**src/rtl/alu_arb.sv**
```systemverilog
// alu_arb: round-robin arbiter and issue sequencer that shares one ALU among
// NREQ requesters. An accepted op sits one cycle in the issue register and
// drives the ALU bus. Its result comes back with a one-cycle done pulse.
// A requester can hold a lock so that a carry chain runs without
// interleaving from the other requesters.
// Optional build macro: ALU_ARB_LOCK_TIMEOUT_EN adds an idle timeout on the
// lock (LOCK_MAX cycles) and drives lock_err.
module alu_arb #(
  parameter int unsigned NREQ     = 2,
  parameter logic [7:0]  NOP_OP   = 8'h00,
  parameter int unsigned LOCK_MAX = 16
) (
  input  logic               clk,
  input  logic               reset,
  input  logic [NREQ-1:0]    req,
  input  logic [NREQ-1:0]    lock,
  input  logic [NREQ*8-1:0]  req_op,
  input  logic [NREQ*2-1:0]  req_width,
  input  logic [NREQ*64-1:0] req_a,
  input  logic [NREQ*64-1:0] req_b,
  input  logic [NREQ-1:0]    req_immsel,
  input  logic [NREQ-1:0]    req_setflags,
  output logic [NREQ-1:0]    gnt,
  output logic [NREQ-1:0]    done,
  output logic [63:0]        rsp_data,
  output logic               rsp_zero,
  output logic               rsp_carry,
  output logic               lock_err,
  output logic [7:0]         alu_aluop,
  output logic [1:0]         alu_width,
  output logic [63:0]        alu_rdaout,
  output logic [63:0]        alu_rdbout,
  output logic [63:0]        alu_imm,
  output logic               alu_immload,
  output logic               alu_aluload,
  input  logic [63:0]        alu_aluout,
  input  logic               alu_zero,
  input  logic               alu_carry
);

  localparam int unsigned IW = (NREQ > 1) ? $clog2(NREQ) : 1;

  typedef enum logic {UNLOCKED, LOCKED} lock_state_e;

  lock_state_e   state_q, state_d;
  logic [IW-1:0] owner_q, owner_d;
  logic [IW-1:0] rr_q;
  logic [NREQ-1:0] elig;
  logic [IW-1:0] cand;
  logic [IW-1:0] gidx;
  logic          gvalid;
  logic          owner_gnt;
  logic          timeout;

  logic          iss_valid_q;
  logic [IW-1:0] iss_idx_q;
  logic [7:0]    iss_op_q;
  logic [1:0]    iss_width_q;
  logic [63:0]   iss_a_q;
  logic [63:0]   iss_b_q;
  logic          iss_immsel_q;
  logic          iss_setflags_q;

  logic          done_valid_q;
  logic [IW-1:0] done_idx_q;

  // Lock state register (state and owning requester)
  always_ff @(posedge clk) begin
    if (reset) begin
      state_q <= UNLOCKED;
      owner_q <= '0;
    end else begin
      state_q <= state_d;
      owner_q <= owner_d;
    end
  end

  // Lock next-state: both transitions use the pre-edge locked/owner state
  always_comb begin
    state_d = state_q;
    owner_d = owner_q;
    case (state_q)
      UNLOCKED: begin
        if (gvalid && lock[gidx]) begin
          state_d = LOCKED;
          owner_d = gidx;
        end
      end
      LOCKED: begin
        if ((owner_gnt && !lock[owner_q]) || timeout) begin
          state_d = UNLOCKED;
        end
      end
      default: state_d = UNLOCKED;
    endcase
  end

  // Lock outputs: eligibility mask seen by the arbiter
  always_comb begin
    elig = req;
    if (state_q == LOCKED) begin
      elig = '0;
      elig[owner_q] = req[owner_q];
    end
  end

  // Round-robin pick: first eligible index at or after rr_q, wrapping
  always_comb begin
    gvalid = 1'b0;
    gidx   = '0;
    cand   = '0;
    for (int unsigned k = 0; k < NREQ; k++) begin
      cand = IW'((32'(rr_q) + k) % NREQ);
      if (!gvalid && !reset && elig[cand]) begin
        gvalid = 1'b1;
        gidx   = cand;
      end
    end
  end

  assign owner_gnt = gvalid && (state_q == LOCKED) && (gidx == owner_q);

  // One-hot grant and done decode
  always_comb begin
    gnt  = '0;
    done = '0;
    if (gvalid) gnt[gidx] = 1'b1;
    if (done_valid_q) done[done_idx_q] = 1'b1;
  end

  // Issue register, rr pointer and response capture
  always_ff @(posedge clk) begin
    if (reset) begin
      rr_q           <= '0;
      iss_valid_q    <= 1'b0;
      iss_idx_q      <= '0;
      iss_op_q       <= NOP_OP;
      iss_width_q    <= '0;
      iss_a_q        <= '0;
      iss_b_q        <= '0;
      iss_immsel_q   <= 1'b0;
      iss_setflags_q <= 1'b0;
      done_valid_q   <= 1'b0;
      done_idx_q     <= '0;
      rsp_data       <= '0;
    end else begin
      iss_valid_q <= gvalid;
      if (gvalid) begin
        rr_q           <= IW'((32'(gidx) + 32'd1) % NREQ);
        iss_idx_q      <= gidx;
        iss_op_q       <= req_op[8*gidx +: 8];
        iss_width_q    <= req_width[2*gidx +: 2];
        iss_a_q        <= req_a[64*gidx +: 64];
        iss_b_q        <= req_b[64*gidx +: 64];
        iss_immsel_q   <= req_immsel[gidx];
        iss_setflags_q <= req_setflags[gidx];
      end
      done_valid_q <= iss_valid_q;
      done_idx_q   <= iss_idx_q;
      if (iss_valid_q) rsp_data <= alu_aluout;
    end
  end

  // ALU bus: idle bus is NOP with all operands zero
  always_comb begin
    alu_aluop   = iss_valid_q ? iss_op_q : NOP_OP;
    alu_width   = iss_valid_q ? iss_width_q : 2'b00;
    alu_rdaout  = iss_valid_q ? iss_a_q : '0;
    alu_rdbout  = (iss_valid_q && !iss_immsel_q) ? iss_b_q : '0;
    alu_imm     = (iss_valid_q && iss_immsel_q) ? iss_b_q : '0;
    alu_immload = iss_valid_q & iss_immsel_q;
    alu_aluload = iss_valid_q & iss_setflags_q;
  end

  assign rsp_zero  = alu_zero;
  assign rsp_carry = alu_carry;

`ifdef ALU_ARB_LOCK_TIMEOUT_EN
  localparam int unsigned CW = $clog2(LOCK_MAX + 1);

  logic [CW-1:0] idle_q;

  assign timeout = (state_q == LOCKED) && !owner_gnt && (idle_q == CW'(LOCK_MAX - 1));

  // Idle counter: runs while locked, cleared by an owner grant or unlock
  always_ff @(posedge clk) begin
    if (reset) begin
      idle_q   <= '0;
      lock_err <= 1'b0;
    end else begin
      lock_err <= timeout;
      if (state_q != LOCKED || owner_gnt || timeout) idle_q <= '0;
      else idle_q <= idle_q + CW'(1);
    end
  end
`else
  // Lock never expires; LOCK_MAX stays referenced so both builds share one parameter list
  assign timeout  = (LOCK_MAX == 0) && 1'b0;
  assign lock_err = 1'b0;
`endif

endmodule

```
**config.mk**
```make
export PLATFORM = asap7
export DESIGN_NAME = alu_arb
export DESIGN_NICKNAME = d
export VERILOG_FILES = /design/src/rtl/alu_arb.sv
export SDC_FILE = /design/constraint.sdc
export NUM_CORES = 1
export LEC_CHECK = 0
export BUFFER_PORTS_ARGS = -buffer_cell BUFx3_ASAP7_75t_R
export CAP_MARGIN = 20
export CORE_MARGIN = 3
export CORE_UTILIZATION = 50
export CORNER = WC
export CTS_BUF_LIST = BUFx2_ASAP7_75t_R BUFx4_ASAP7_75t_R BUFx8_ASAP7_75t_R
export DETAILED_ROUTE_END_ITERATION = 16
export GPL_TIMING_DRIVEN = 0
export HOLD_SLACK_MARGIN = 8.0
export PLACE_DENSITY = 0.86
export RECOVER_POWER = 50
export SLEW_MARGIN = 20
export SYNTH_ARGS = -nofsm -noshare
export SYNTH_HDL_FRONTEND = slang
export SYNTH_SLANG_ARGS = --single-unit
```
**constraint.sdc**
```tcl
# times in ps, capacitances in fF
create_clock -name clk -period 490 [get_ports clk]
set_clock_uncertainty 5 [all_clocks]
set_input_delay 24.5 -clock clk [delete_from_list [all_inputs] [get_ports clk]]
set_output_delay 24.5 -clock clk [all_outputs]
set_load 1 [all_outputs]
```
==> flow_metrics.tcl, run 1 <==
set metrics [dict create \
    synth.yosys.warnings 1 \
    fraction_of_the_mapped_netlist_area_in_simple_logic_gates_pct 23.2 \
    ys_ff_latch 211 \
    root_buffer_cell "BUFx4" \
    syn-cell-area_sq_um 167 \
    number_of_sinks_handled_by_clock_tree_synthesis 211 \
    gate_count_post_synth 1432 \
    netlist_cell_types 23 \
    err "[ERROR DPL-0033] detailed placement checks failed during check placement." \
    place_congestion 0.651 \
    pre_cts_ws_ps -19.8 \
    postPlaceCellArea_sq_um 225 \
    postSynthNetCount 1784 \
    status "stopped before the end" \
    die_w_microns 24.3 \
    fraction_of_the_yosys_area_taken_by_sequential_cells_pct 36.9 \
    cts.htree.levels 1 \
    boundaryPins 627 \
    synth_compound_area_share_pct 23.6 \
    failing_step "global routing" \
    synth-xor-area-share_pct 0 \
    numCtsBuffers 28 \
    post_synth_fa_ha_maj_area_fraction_pct 0 \
    number_of_port_buffers 623 \
    die_y_microns 24.3 \
    synth_area_per_cell_sq_um 0.116 \
    rows 66 \
    dpl.hpwl_microns 6170 \
    globalroute.repair_timing.worst_endpoint "gnt[0]" \
    grt_start_max_net_pins 27 \
    total_instance_count_after_detailed_placement 2187 \
    synth_comb_area_leader "compound AO/OA/AOI/OAI gates" \
    initial_utilization_pct 51.4 \
    cts-root-to-sink-buffers 3 \
    worstEndpointType "output port" \
]
-- through the flow --
step | hold slack [ps] | utilization (%)
floorplan | 12.3 | -
global placement | 40.7 | 69.4
detailed placement | 41.2 | 69.4
CTS | -64.8 | 83.0
-- what timing repair did --
action	in CTS
gates cloned	2
setup buffers	16
pin swaps	2
setup endpoints to repair	206
resized for setup	81
hold buffers	453
endpoints found under the hold margin	211
-- cell families after synthesis --
group	count (synthesis)
and+or+nand+nor	441
buffers and inverters	421
AOI/OAI and AO/OA	358
DFF	211
other	1
-- Yosys cell counts --
library cell | n | share of area, %
DFFHQNx1 | 211 | 37
AND3x1 | 194 | 10
INVx1 | 191 | 5.0
BUFx2 | 190 | 8.3
NOR2x1 | 156 | 8.2
OA21x2 | 125 | 7.6
AO32x1 | 122 | 8.5
OA211x2 | 86 | 6.0
OR2x2 | 65 | 3.4
BUFx3 | 28 | 1.5
AO21x1 | 22 | 1.2
NAND2x1 | 19 | 1.0
BUFx12f | 8 | 1.3
AND2x2 | 4 | 0.21
BUFx6f | 2 | 0.17
INVx2 | 2 | 0.070
AOI21x1 | 1 | 0.070
NAND2x2 | 1 | 0.087
NAND3x1 | 1 | 0.096
OA22x2 | 1 | 0.087
OAI22x1 | 1 | 0.087
OR3x1 | 1 | 0.052
TIELOx1 | 1 | 0.026
==> inputs of run 2 (changes only) <==
--- a/config.mk
+++ b/config.mk
@@ -8,13 +8,11 @@
 export BUFFER_PORTS_ARGS = -buffer_cell BUFx3_ASAP7_75t_R
 export CAP_MARGIN = 20
 export CORE_MARGIN = 3
-export CORE_UTILIZATION = 50
+export CORE_UTILIZATION = 40
 export CORNER = WC
-export CTS_BUF_LIST = BUFx2_ASAP7_75t_R BUFx4_ASAP7_75t_R BUFx8_ASAP7_75t_R
 export DETAILED_ROUTE_END_ITERATION = 16
 export GPL_TIMING_DRIVEN = 0
-export HOLD_SLACK_MARGIN = 8.0
-export PLACE_DENSITY = 0.86
+export PLACE_DENSITY_LB_ADDON = 0.15
 export RECOVER_POWER = 50
 export SLEW_MARGIN = 20
 export SYNTH_ARGS = -nofsm -noshare
==> flow_metrics.tcl, run 2 <==
set metrics [dict create \
    synth.yosys.warnings 1 \
    report.final.hold_viol_count 36 \
    worstPathBufferInverterCount 4 \
    antenna_cells 0 \
    peak_vdd_ir_mv 2.32 \
    fraction_of_the_yosys_area_taken_by_sequential_cells_pct 36.9 \
    leading_cell_type_in_the_layout_fill_and_taps_excluded "BUFx2" \
    dominantRegCellSynth "DFFHQNx1" \
    clock_input_transition_at_the_sequential_cells_of_the_worst_setup_and_hold_paths_ps 23 \
    stdcell_count 3309 \
    timing.setup.tns_ps -652 \
    root_buffer_cell "BUFx4" \
    layout.cells.most_common_list "BUFx2 (1,197), BUFx3 (604), DFFHQNx1 (210), AND3x1 (193), INVx1 (188)" \
    total_gr_overflow 0 \
    netlist_top_cells_area "DFFHQNx1 (37%), AND3x1 (10%), AO32x1 (8.5%)" \
    cp_top_family "buffers and inverters" \
    max-cap-violations 0 \
    drc_errors 0 \
    rsz0062_at_grt "true" \
    cts_tree "done" \
    synth_top_cell_area_share_pct 36.9 \
    synth_area_per_cell_sq_um 0.116 \
    route.detailed.wl_per_inst_microns 2.96 \
    final.min_clock_period_ps 518 \
    vias 23279 \
    number_of_nets_in_the_final_layout 3494 \
    setup_violations 115 \
    crit_slowest_cell "DFFHQNx1" \
    numCtsBuffers 29 \
    drt_wl_total_microns 9810 \
    grt_pass1_wl_microns 11100 \
    critPathMostFrequentCell "BUFx12f" \
    largest_registers "iss_a_q x64, iss_b_q x64, rsp_data x64" \
    rows 74 \
    synth_async_sr_flop_share_pct 0 \
    drtIter0Drc 467 \
    finalMaxSlewViolations 0 \
    initial_utilization_pct 41.0 \
    maxClockFrequency_mhz 1930 \
    post_synth_most_frequent_cells "DFFHQNx1 (211), AND3x1 (194), INVx1 (191), BUFx2 (190), NOR2x1 (156)" \
    yosys.area.top_type "DFFHQNx1" \
    grt.m2_usage_pct 24.1 \
    postSynthNetCount 1784 \
    grt_use_total_pct 13.0 \
    period_share_pct 106 \
    violations "hold timing, setup timing" \
    post-synth-top-count-cell "DFFHQNx1" \
    place_congestion 0.596 \
    gate_count_post_synth 1432 \
    worst-setup-path-type "reg2out" \
    proportion_of_layout_cells_with_a_drive_suffix_above_1_pct 74.4 \
    grtUsagem3_pct 23.1 \
    die_w_microns 26.4 \
    grtUsagem4_pct 9.31 \
    firstDrtPassIters 4 \
    die_y_microns 26.4 \
    grt_start_max_net_pins 27 \
    die_area_sq_um 698 \
    slowest_delay_ps 81 \
    drt.antenna.violating_nets 0 \
    power.density_cell_area_nw_per_um2 4220 \
    worst_skew_pair.late_latency_ps 153 \
    number_of_sinks_handled_by_clock_tree_synthesis 211 \
    crit_path_cell_trace "BUFx6f > NAND3x1 > OA211x2 > NAND2x2 > BUFx12f > BUFx12f > AND3x1 > BUFx3" \
    first_global_vias 17572 \
    p_leak_nw 4990 \
    number_of_port_buffers 623 \
    vias_per_cell 7.04 \
    boundaryPins 627 \
    fin_ws_ps -28.3 \
    critical_path_data_required_time_ps 461 \
    worst_slew_pin_slew_ps 151 \
    syn_to_final_growth_pct 96.6 \
    core_area_sq_um 407 \
    dpl.hpwl_microns 6120 \
    syn-cell-area_sq_um 167 \
    cts-root-to-sink-buffers 3 \
    worstSetupEndpointType "primary output" \
    netlist_cell_types 23 \
    global_route.peak_usage_layer "M2" \
    critPathArrivalTime_ps 489 \
    status "complete, but fails checks" \
    total_instance_count_after_detailed_placement 2203 \
    worst_slew_margin_rel_pct 52.7 \
    cts.htree.levels 1 \
    hold_path_class "in2reg" \
    critPathLaunchType "register" \
    ys_ff_latch 211 \
    worstPathMaxFanout 4 \
    whs_ps -11.2 \
]
run 2: cell counts after synthesis:
Identical to the previous run, type by type.
run 2: what timing repair did:
item	CTS	global route
resized for setup	203	147
cloned	8	12
pin swaps	2	2
setup endpoints to repair	206	270
endpoints found under the hold margin	211	143
setup buffers	21	10
hold buffers	459	552
run 2: cell families (layout without fill, tap and decap cells):
kind of cell	Yosys count	count (layout)	synth area share, %
AND/OR/NAND/NOR	441	441	23.2
buffers and inverters	421	2150	16.3
AO/OA/AOI/OAI	358	358	23.6
flip-flops	211	211	36.9
other	1	1	0.0262
run 2: final timing paths:
path	to	slack [ps]	cells past startpoint	start
max	gnt[0]	-28	8	state_q
min	iss_a_q[29]	-11	5	req_a[93]
max reg2reg	iss_a_q[46]	-7	9	state_q
min reg2reg	done_idx_q	60	1	iss_idx_q
run 2: power breakdown:
group / internal, mW / switching (mW) / total [mW] / leakage [nW]
sequential: 0.454 / 0.0330 / 0.487 / 592
combinational: 0.309 / 0.211 / 0.525 / 4260
clock: 0.213 / 0.159 / 0.372 / 132
total: 0.976 / 0.403 / 1.38 / 4990
run 2: tightest hold or removal path: stages:
cell	delay, ps
BUFx2	24
BUFx3	25
BUFx2	26
AO32x1	34
OA21x2	35
run 2: cell type report:
type	count	area, sq um
clock buffer	49	7.23
multi-input combinational	799	84.5
tap	148	4.32
tie	1	0.0437
inverter	193	8.68
buffer	224	22.8
timing repair buffer	1683	139
clock inverter	1	0.0729
fill	1544	78.8
sequential	211	61.5
run 2: metrics by stage:
| stage | instance area [sq um] | total power [mW] | worst slack (ps) | hold slack, ps | utilization (%) |
|---|---|---|---|---|---|
| finish | 328 | 1.38 | -28.3 | -11.2 | 80.6 |
| global route | 328 | 1.41 | -46.8 | -22.1 | 80.6 |
| CTS | 278 | 1.27 | -33.5 | -71.2 | 68.4 |
| detailed placement | 226 | 0.834 | -53.9 | 42.7 | 55.5 |
| global placement | 226 | 0.831 | -48.8 | 42.1 | 55.5 |
| floorplan | 167 | 0.704 | 75.4 | 12.3 | - |
run 2: routing by layer:
metal	vias up	share of wire, %	wire (microns)
M1	8196	-	-
M2	11822	27	2670
M3	2618	46	4490
M4	623	17	1650
M5	14	10	982
M6	6	0.11	11
M7	-	0.082	8
Note: power is estimated with default switching activity, not from simulation.
==> inputs of run 3 (changes only) <==
==> config.mk (replaced) <==
export PLATFORM = asap7
export DESIGN_NAME = alu_arb
export DESIGN_NICKNAME = d
export VERILOG_FILES = /design/src/rtl/alu_arb.sv
export SDC_FILE = /design/constraint.sdc
export NUM_CORES = 1
export LEC_CHECK = 0
export CAP_MARGIN = 20
export CORE_MARGIN = 3
export CORE_UTILIZATION = 40
export CORNER = WC
export DETAILED_ROUTE_END_ITERATION = 16
export DONT_BUFFER_PORTS = 1
export GPL_TIMING_DRIVEN = 0
export PLACE_DENSITY_LB_ADDON = 0.15
export RECOVER_POWER = 50
export SYNTH_ARGS = -nofsm -noshare
export SYNTH_HDL_FRONTEND = slang
export SYNTH_SLANG_ARGS = --single-unit
==> flow_metrics.tcl, run 3 (synthesized netlist as in run 2, its figures left out) <==
set metrics [dict create \
    status "complete, but fails checks" \
    violations "hold timing, setup timing" \
    report.final.hold_viol_count 139 \
    period_share_pct 100 \
    fin_ws_ps -1.36 \
    cp_top_family "buffers and inverters" \
    pre_cts_ws_ps -42.9 \
    number_of_nets_in_the_final_layout 2573 \
    r2r-start "state_q" \
    initial_utilization_pct 41.0 \
    worst_skew_pair.late_latency_ps 148 \
    first_global_vias 13942 \
    setup_violations 1 \
    route.layer.m2.wl_microns 2310 \
    peak_vdd_ir_mv 1.87 \
    cts_tree "done" \
    vias 17850 \
    route.detailed.wl_per_inst_microns 3.34 \
    place_congestion 0.594 \
    crit_path_cell_trace "BUFx6f > NAND3x1 > OA211x2 > NAND2x2 > BUFx12f > BUFx12f > AND3x4" \
    boundaryPins 627 \
    critPathArrivalTime_ps 462 \
    crit_slowest_cell "DFFHQNx1" \
    worstPathBufferInverterCount 3 \
    number_of_port_buffers 0 \
    drtIter0Drc 388 \
    routed-wl-m4_microns 1500 \
    drt_wl_total_microns 7980 \
    grt_start_max_net_pins 27 \
    critPathMostFrequentCell "BUFx12f" \
    core_area_sq_um 407 \
    reg2reg_setup_slack_ps 12 \
    route.top_layer_used "M6" \
    drt.antenna.violating_nets 0 \
    finalMaxSlewViolations 0 \
    cp_num_cells 7 \
    total_instance_count_after_detailed_placement 1580 \
    largest_registers "iss_a_q x64, iss_b_q x64, rsp_data x64" \
    grt_pass1_wl_microns 9960 \
    maxClockFrequency_mhz 2040 \
    stdcell_count 2388 \
    power.density_cell_area_nw_per_um2 4970 \
    vias_per_cell 7.47 \
    cts-root-to-sink-buffers 3 \
    final.min_clock_period_ps 491 \
    rsz0062_at_grt "true" \
    dpl.hpwl_microns 5790 \
    leading_cell_type_in_the_layout_fill_and_taps_excluded "BUFx2" \
    setup.worst_path.end "gnt[0]" \
    grt_use_total_pct 11.9 \
    slowest_delay_ps 83 \
    critPathLaunchType "register" \
    worstSetupEndpointType "primary output" \
    layout.core_utilization_pct 60.1 \
    p_leak_nw 3230 \
    clock_input_transition_at_the_sequential_cells_of_the_worst_setup_and_hold_paths_ps 23 \
    max-cap-violations 0 \
    total_length_of_routed_m3_wires_microns 3410 \
    proportion_of_layout_cells_with_a_drive_suffix_above_1_pct 63.3 \
    firstDrtPassIters 4 \
    number_of_sinks_handled_by_clock_tree_synthesis 211 \
    whs_ps -66.3 \
    worst_slew_pin_slew_ps 99.0 \
    critical_path.reg2reg.endpoint "iss_b_q[55]" \
    hold_path_class "in2reg" \
    syn_to_final_growth_pct 46.5 \
    antenna_cells 0 \
    die_area_sq_um 698 \
    worst-setup-path-type "reg2out" \
    die_y_microns 26.4 \
    total_gr_overflow 0 \
    layout.cells.most_common_list "BUFx2 (917), DFFHQNx1 (210), INVx1 (188), AND3x1 (174), OA21x2 (125)" \
    worst_setup_path_startpoint "state_q" \
    drc_errors 0 \
    worstPathMaxFanout 3 \
    die_w_microns 26.4 \
    critical_path_data_required_time_ps 461 \
    root_buffer_cell "BUFx4" \
    cts.htree.levels 1 \
    numCtsBuffers 29 \
    rows 74 \
    length_in_cells_of_the_worst_reg_to_reg_path 9 \
    worst_slew_margin_rel_pct 69.0 \
    timing.setup.tns_ps -1.36 \
]
==> run 3: cell types whose count changed in the layout (fill, tap and decap cells not counted), moves of 2 or more <==
cell,previous run,this run
BUFx3,604,29
BUFx2,1197,917
BUFx6f,58,15
NOR2x1,50,83
NOR2x2,106,73
AND3x1,193,174
BUFx12f,49,32
AND3x2,0,15
AND3x4,1,5
BUFx4f,14,10
BUFx10,4,2
==> run 3: how the worst min path moves through the flow <==
stage | start | endpoint | cells after the start | slack [ps]
CTS | req_a[73] | iss_a_q[9] | 2 | -93
global route | req_a[25] | iss_a_q[25] | 3 | -78
detailed placement | reset | done_valid_q | 1 | 14
finish | req_a[2] | iss_a_q[2] | 3 | -66
floorplan | reset | done_valid_q | 1 | 12
global placement | reset | done_valid_q | 1 | 15
==> run 3: stage by stage <==
stage | area (sq um) | hold WS [ps] | power [mW]
2_1_floorplan | 167 | 12.3 | 0.704
3_3_place_gp | 171 | 14.7 | 0.745
3_5_place_dp | 171 | 14.5 | 0.746
4_1_cts | 211 | -92.6 | 1.16
5_1_grt | 244 | -78.1 | 1.25
6_report | 244 | -66.3 | 1.22
==> run 3: metal layers <==
metal	track usage, %	up-vias
M1	-	6354
M6	0	0
M5	7.61	8
M3	20.4	1848
M7	0	-
M4	10.8	506
M2	20.8	9134
==> run 3: worst reg2reg max path, stage delays in order (launching register included) <==
cell	delay, ps
DFFHQNx1	83
BUFx6f	32
NAND3x1	14
OA211x2	64
NAND2x2	30
BUFx6f	34
BUFx2	50
BUFx3	60
AND3x1	49
OA21x2	35
==> run 3: final cells by class <==
| class | instances | area [sq um] |
|---|---|---|
| Inverter | 193 | 8.63 |
| Tap cell | 148 | 4.32 |
| Buffer | 225 | 22.7 |
| Sequential cell | 211 | 61.5 |
| Multi-Input combinational cell | 799 | 83.3 |
| Tie cell | 1 | 0.0437 |
| Timing Repair Buffer | 761 | 56.9 |
| Clock inverter | 1 | 0.0729 |
| Fill cell | 1942 | 162 |
| Clock buffer | 49 | 6.93 |
==> run 3: report_power, final <==
| group | internal (mW) | switching [mW] |
|---|---|---|
| clock | 0.201 | 0.152 |
| combinational | 0.207 | 0.169 |
| sequential | 0.454 | 0.0294 |
==> run 3: what timing repair did <==
item,in CTS,in global routing
pin swaps,2,3
gates cloned,5,1
endpoints found under the hold margin,211,153
setup buffers,18,6
setup endpoints to repair,206,216
hold buffers,332,399
gates resized for setup,156,82
==> inputs of run 4 (changes only) <==
--- a/config.mk
+++ b/config.mk
@@ -5,10 +5,12 @@
 export SDC_FILE = /design/constraint.sdc
 export NUM_CORES = 1
 export LEC_CHECK = 0
+export ABC_AREA = 1
 export CAP_MARGIN = 20
 export CORE_MARGIN = 3
 export CORE_UTILIZATION = 40
 export CORNER = WC
+export CTS_CLUSTER_SIZE = 14
 export DETAILED_ROUTE_END_ITERATION = 16
 export DONT_BUFFER_PORTS = 1
 export GPL_TIMING_DRIVEN = 0
==> flow_metrics.tcl, run 4 <==
set metrics [dict create \
    synth.yosys.warnings 1 \
    pre_cts_ws_ps -19.5 \
    pwr-share-comb_pct 26.8 \
    netlist_top_cells_area "DFFHQNx1 (37%), AOI21x1 (9.8%), OA21x2 (9.7%)" \
    sw_frac_of_total_pct 29.0 \
    maxClockFrequency_mhz 2000 \
    grt_start_max_net_pins 20 \
    yosys.area.top_type "DFFHQNx1" \
    setup.worst_path.end "gnt[1]" \
    synth_top_cell_area_share_pct 37.1 \
    syn_to_final_growth_pct 39.0 \
    finalMaxSlewViolations 0 \
    antenna_cells 0 \
    drtIter0Drc 247 \
    largest_registers "iss_a_q x64, iss_b_q x64, rsp_data x64" \
    die_area_sq_um 694 \
    number_of_port_buffers 0 \
    ys_ff_latch 211 \
    power.density_cell_area_nw_per_um2 4850 \
    length_in_cells_of_the_worst_reg_to_reg_path 10 \
    report.final.hold_viol_count 152 \
    total_gr_overflow 0 \
    dpl.hpwl_microns 5650 \
    grt_pass1_wl_microns 9430 \
    slowest_delay_ps 92 \
    post_synth_most_frequent_cells "DFFHQNx1 (211), INVx1 (197), OA21x2 (158), NAND2x1 (144), AOI21x1 (139)" \
    drt_wl_total_microns 7380 \
    synth_area_per_cell_sq_um 0.123 \
    critPathArrivalTime_ps 470 \
    core_area_sq_um 406 \
    cts_tree "done" \
    total_instance_count_after_detailed_placement 1496 \
    firstDrtPassIters 4 \
    hold_path_class "in2reg" \
    postPlaceCellArea_sq_um 170 \
    rsz0062_at_grt "true" \
    seqPwrFrac_pct 41.0 \
    power_dissipated_by_switching_net_loads_mw 0.324 \
    stdcell_count 2258 \
    period_share_pct 102 \
    total_length_of_routed_m3_wires_microns 3000 \
    gate_count_post_synth 1348 \
    worstSetupEndpointType "primary output" \
    layout.cells.most_common_list "BUFx2 (785), DFFHQNx1 (211), INVx1 (197), OA21x2 (158), NAND2x1 (144)" \
    peak_vdd_ir_mv 2.12 \
    drc_errors 0 \
    boundaryPins 627 \
    worst_slew_margin_rel_pct 64.5 \
    synth_async_sr_flop_share_pct 0 \
    p_leak_nw 2840 \
    status "complete, but fails checks" \
    place_congestion 0.572 \
    syn-cell-area_sq_um 166 \
    post-synth-top-count-cell "DFFHQNx1" \
    grt_use_total_pct 11.3 \
    power.total_mw 1.12 \
    worst_setup_path_startpoint "owner_q" \
    cp_num_cells 6 \
    initial_utilization_pct 40.8 \
    routed-wl-m4_microns 1300 \
    worst_slew_pin_slew_ps 114 \
    clock_input_transition_at_the_sequential_cells_of_the_worst_setup_and_hold_paths_ps 24 \
    setup_violations 2 \
    number_of_sinks_handled_by_clock_tree_synthesis 211 \
    root_buffer_cell "BUFx4" \
    reg2reg_setup_slack_ps 13 \
    crit_slowest_cell "DFFHQNx1" \
    timing.setup.tns_ps -16.7 \
    postSynthNetCount 1700 \
    worstPathMaxFanout 19 \
    critPathMostFrequentCell "BUFx2" \
    rows 74 \
    drt.antenna.violating_nets 0 \
    p_clk_share_pct 32.2 \
    fin_ws_ps -9.14 \
    number_of_nets_in_the_final_layout 2440 \
    cts-root-to-sink-buffers 3 \
    critical_path.reg2reg.endpoint "iss_idx_q" \
    whs_ps -97.9 \
    fin_area_sq_um 230 \
    first_global_vias 13019 \
    cp_top_family "buffers and inverters" \
    crit_path_cell_trace "BUFx2 > AOI21x1 > NAND2x1 > NOR2x2 > BUFx10 > BUFx2" \
    max-cap-violations 0 \
    proportion_of_layout_cells_with_a_drive_suffix_above_1_pct 53.0 \
    critPathLaunchType "register" \
    leading_cell_type_in_the_layout_fill_and_taps_excluded "BUFx2" \
    worst_skew_pair.late_latency_ps 150 \
    die_y_microns 26.4 \
    dominantRegCellSynth "DFFHQNx1" \
    route.layer.m2.wl_microns 2280 \
    power.internal_mw 0.791 \
    vias_per_cell 7.07 \
    worstPathBufferInverterCount 3 \
    die_w_microns 26.4 \
    worst-setup-path-type "reg2out" \
    vias 15959 \
    netlist_cell_types 24 \
    route.detailed.wl_per_inst_microns 3.27 \
    violations "hold timing, setup timing" \
    critical_path_data_required_time_ps 461 \
    layout.core_utilization_pct 56.8 \
    r2r-start "state_q" \
    fraction_of_the_yosys_area_taken_by_sequential_cells_pct 37.1 \
    final.min_clock_period_ps 499 \
    cts.htree.levels 1 \
    numCtsBuffers 28 \
]
-- run 4: cell count changes in the layout (fill, tap and decap cells not counted), moves of 104 or more --
cell / delta
AND3x1: -105
AO32x1: -122
AOI21x1: +138
AOI22x1: +104
BUFx2: -132
NAND2x1: +126
-- run 4: per-layer routing --
metal  track usage (%)  vias up  part of all wire [%]
M7                   0        -                 0.068
M6                   0        8                 0.014
M5                8.20       10                    11
M4                10.4      421                    18
M3                18.7     1470                    41
M2                19.7     8203                    31
M1                   -     5847                     -
-- run 4: what timing repair did --
item,4_1_cts,5_1_grt
endpoints found under the setup margin,255,218
gates resized for setup,31,23
hold buffers,314,378
endpoints found under the hold margin,211,211
setup buffers,14,5
pin swaps,5,2
gates cloned,1,0
-- run 4: area by class of cell --
cell class | count | area [sq um]
Buffer | 115 | 10.6
Multi-Input combinational cell | 818 | 85.6
Clock inverter | 1 | 0.0729
Fill cell | 1933 | 175
Inverter | 201 | 8.85
Tap cell | 148 | 4.32
Timing Repair Buffer | 712 | 52.1
Sequential cell | 211 | 61.5
Tie cell | 1 | 0.0437
Clock buffer | 51 | 7.16
-- run 4: how the worst min path moves through the flow --
stage,start,to,slack (ps),cells past startpoint
2_1_floorplan,req_op[0],iss_op_q[0],30,2
3_3_place_gp,req_op[6],iss_op_q[6],31,2
3_5_place_dp,req_op[0],iss_op_q[0],31,2
4_1_cts,req_op[14],iss_op_q[6],-134,2
5_1_grt,req_a[95],iss_a_q[31],-110,3
6_report,req_op[10],iss_op_q[2],-98,3
-- run 4: cell families after synthesis --
| kind of cell | after synthesis | share of synthesized area [%] |
|---|---|---|
| AO/OA/AOI/OAI | 436 | 30.9 |
| AND/OR/NAND/NOR | 382 | 20.7 |
| buffers and inverters | 318 | 11.2 |
| flip-flops | 211 | 37.1 |
| other | 1 | 0.0264 |
-- run 4: tightest hold or removal path: stages --
cell and delay, ps:
BUFx2 25, AOI22x1 16, AOI21x1 13
-- run 4: power by group through the flow --
stage	registers, mW	clock network, mW	logic (mW)
floorplan	0.469	0	0.170
global placement	0.470	0	0.200
detailed placement	0.470	0	0.201
CTS	0.458	0.363	0.250
global route	0.459	0.379	0.314
finish	0.458	0.360	0.299
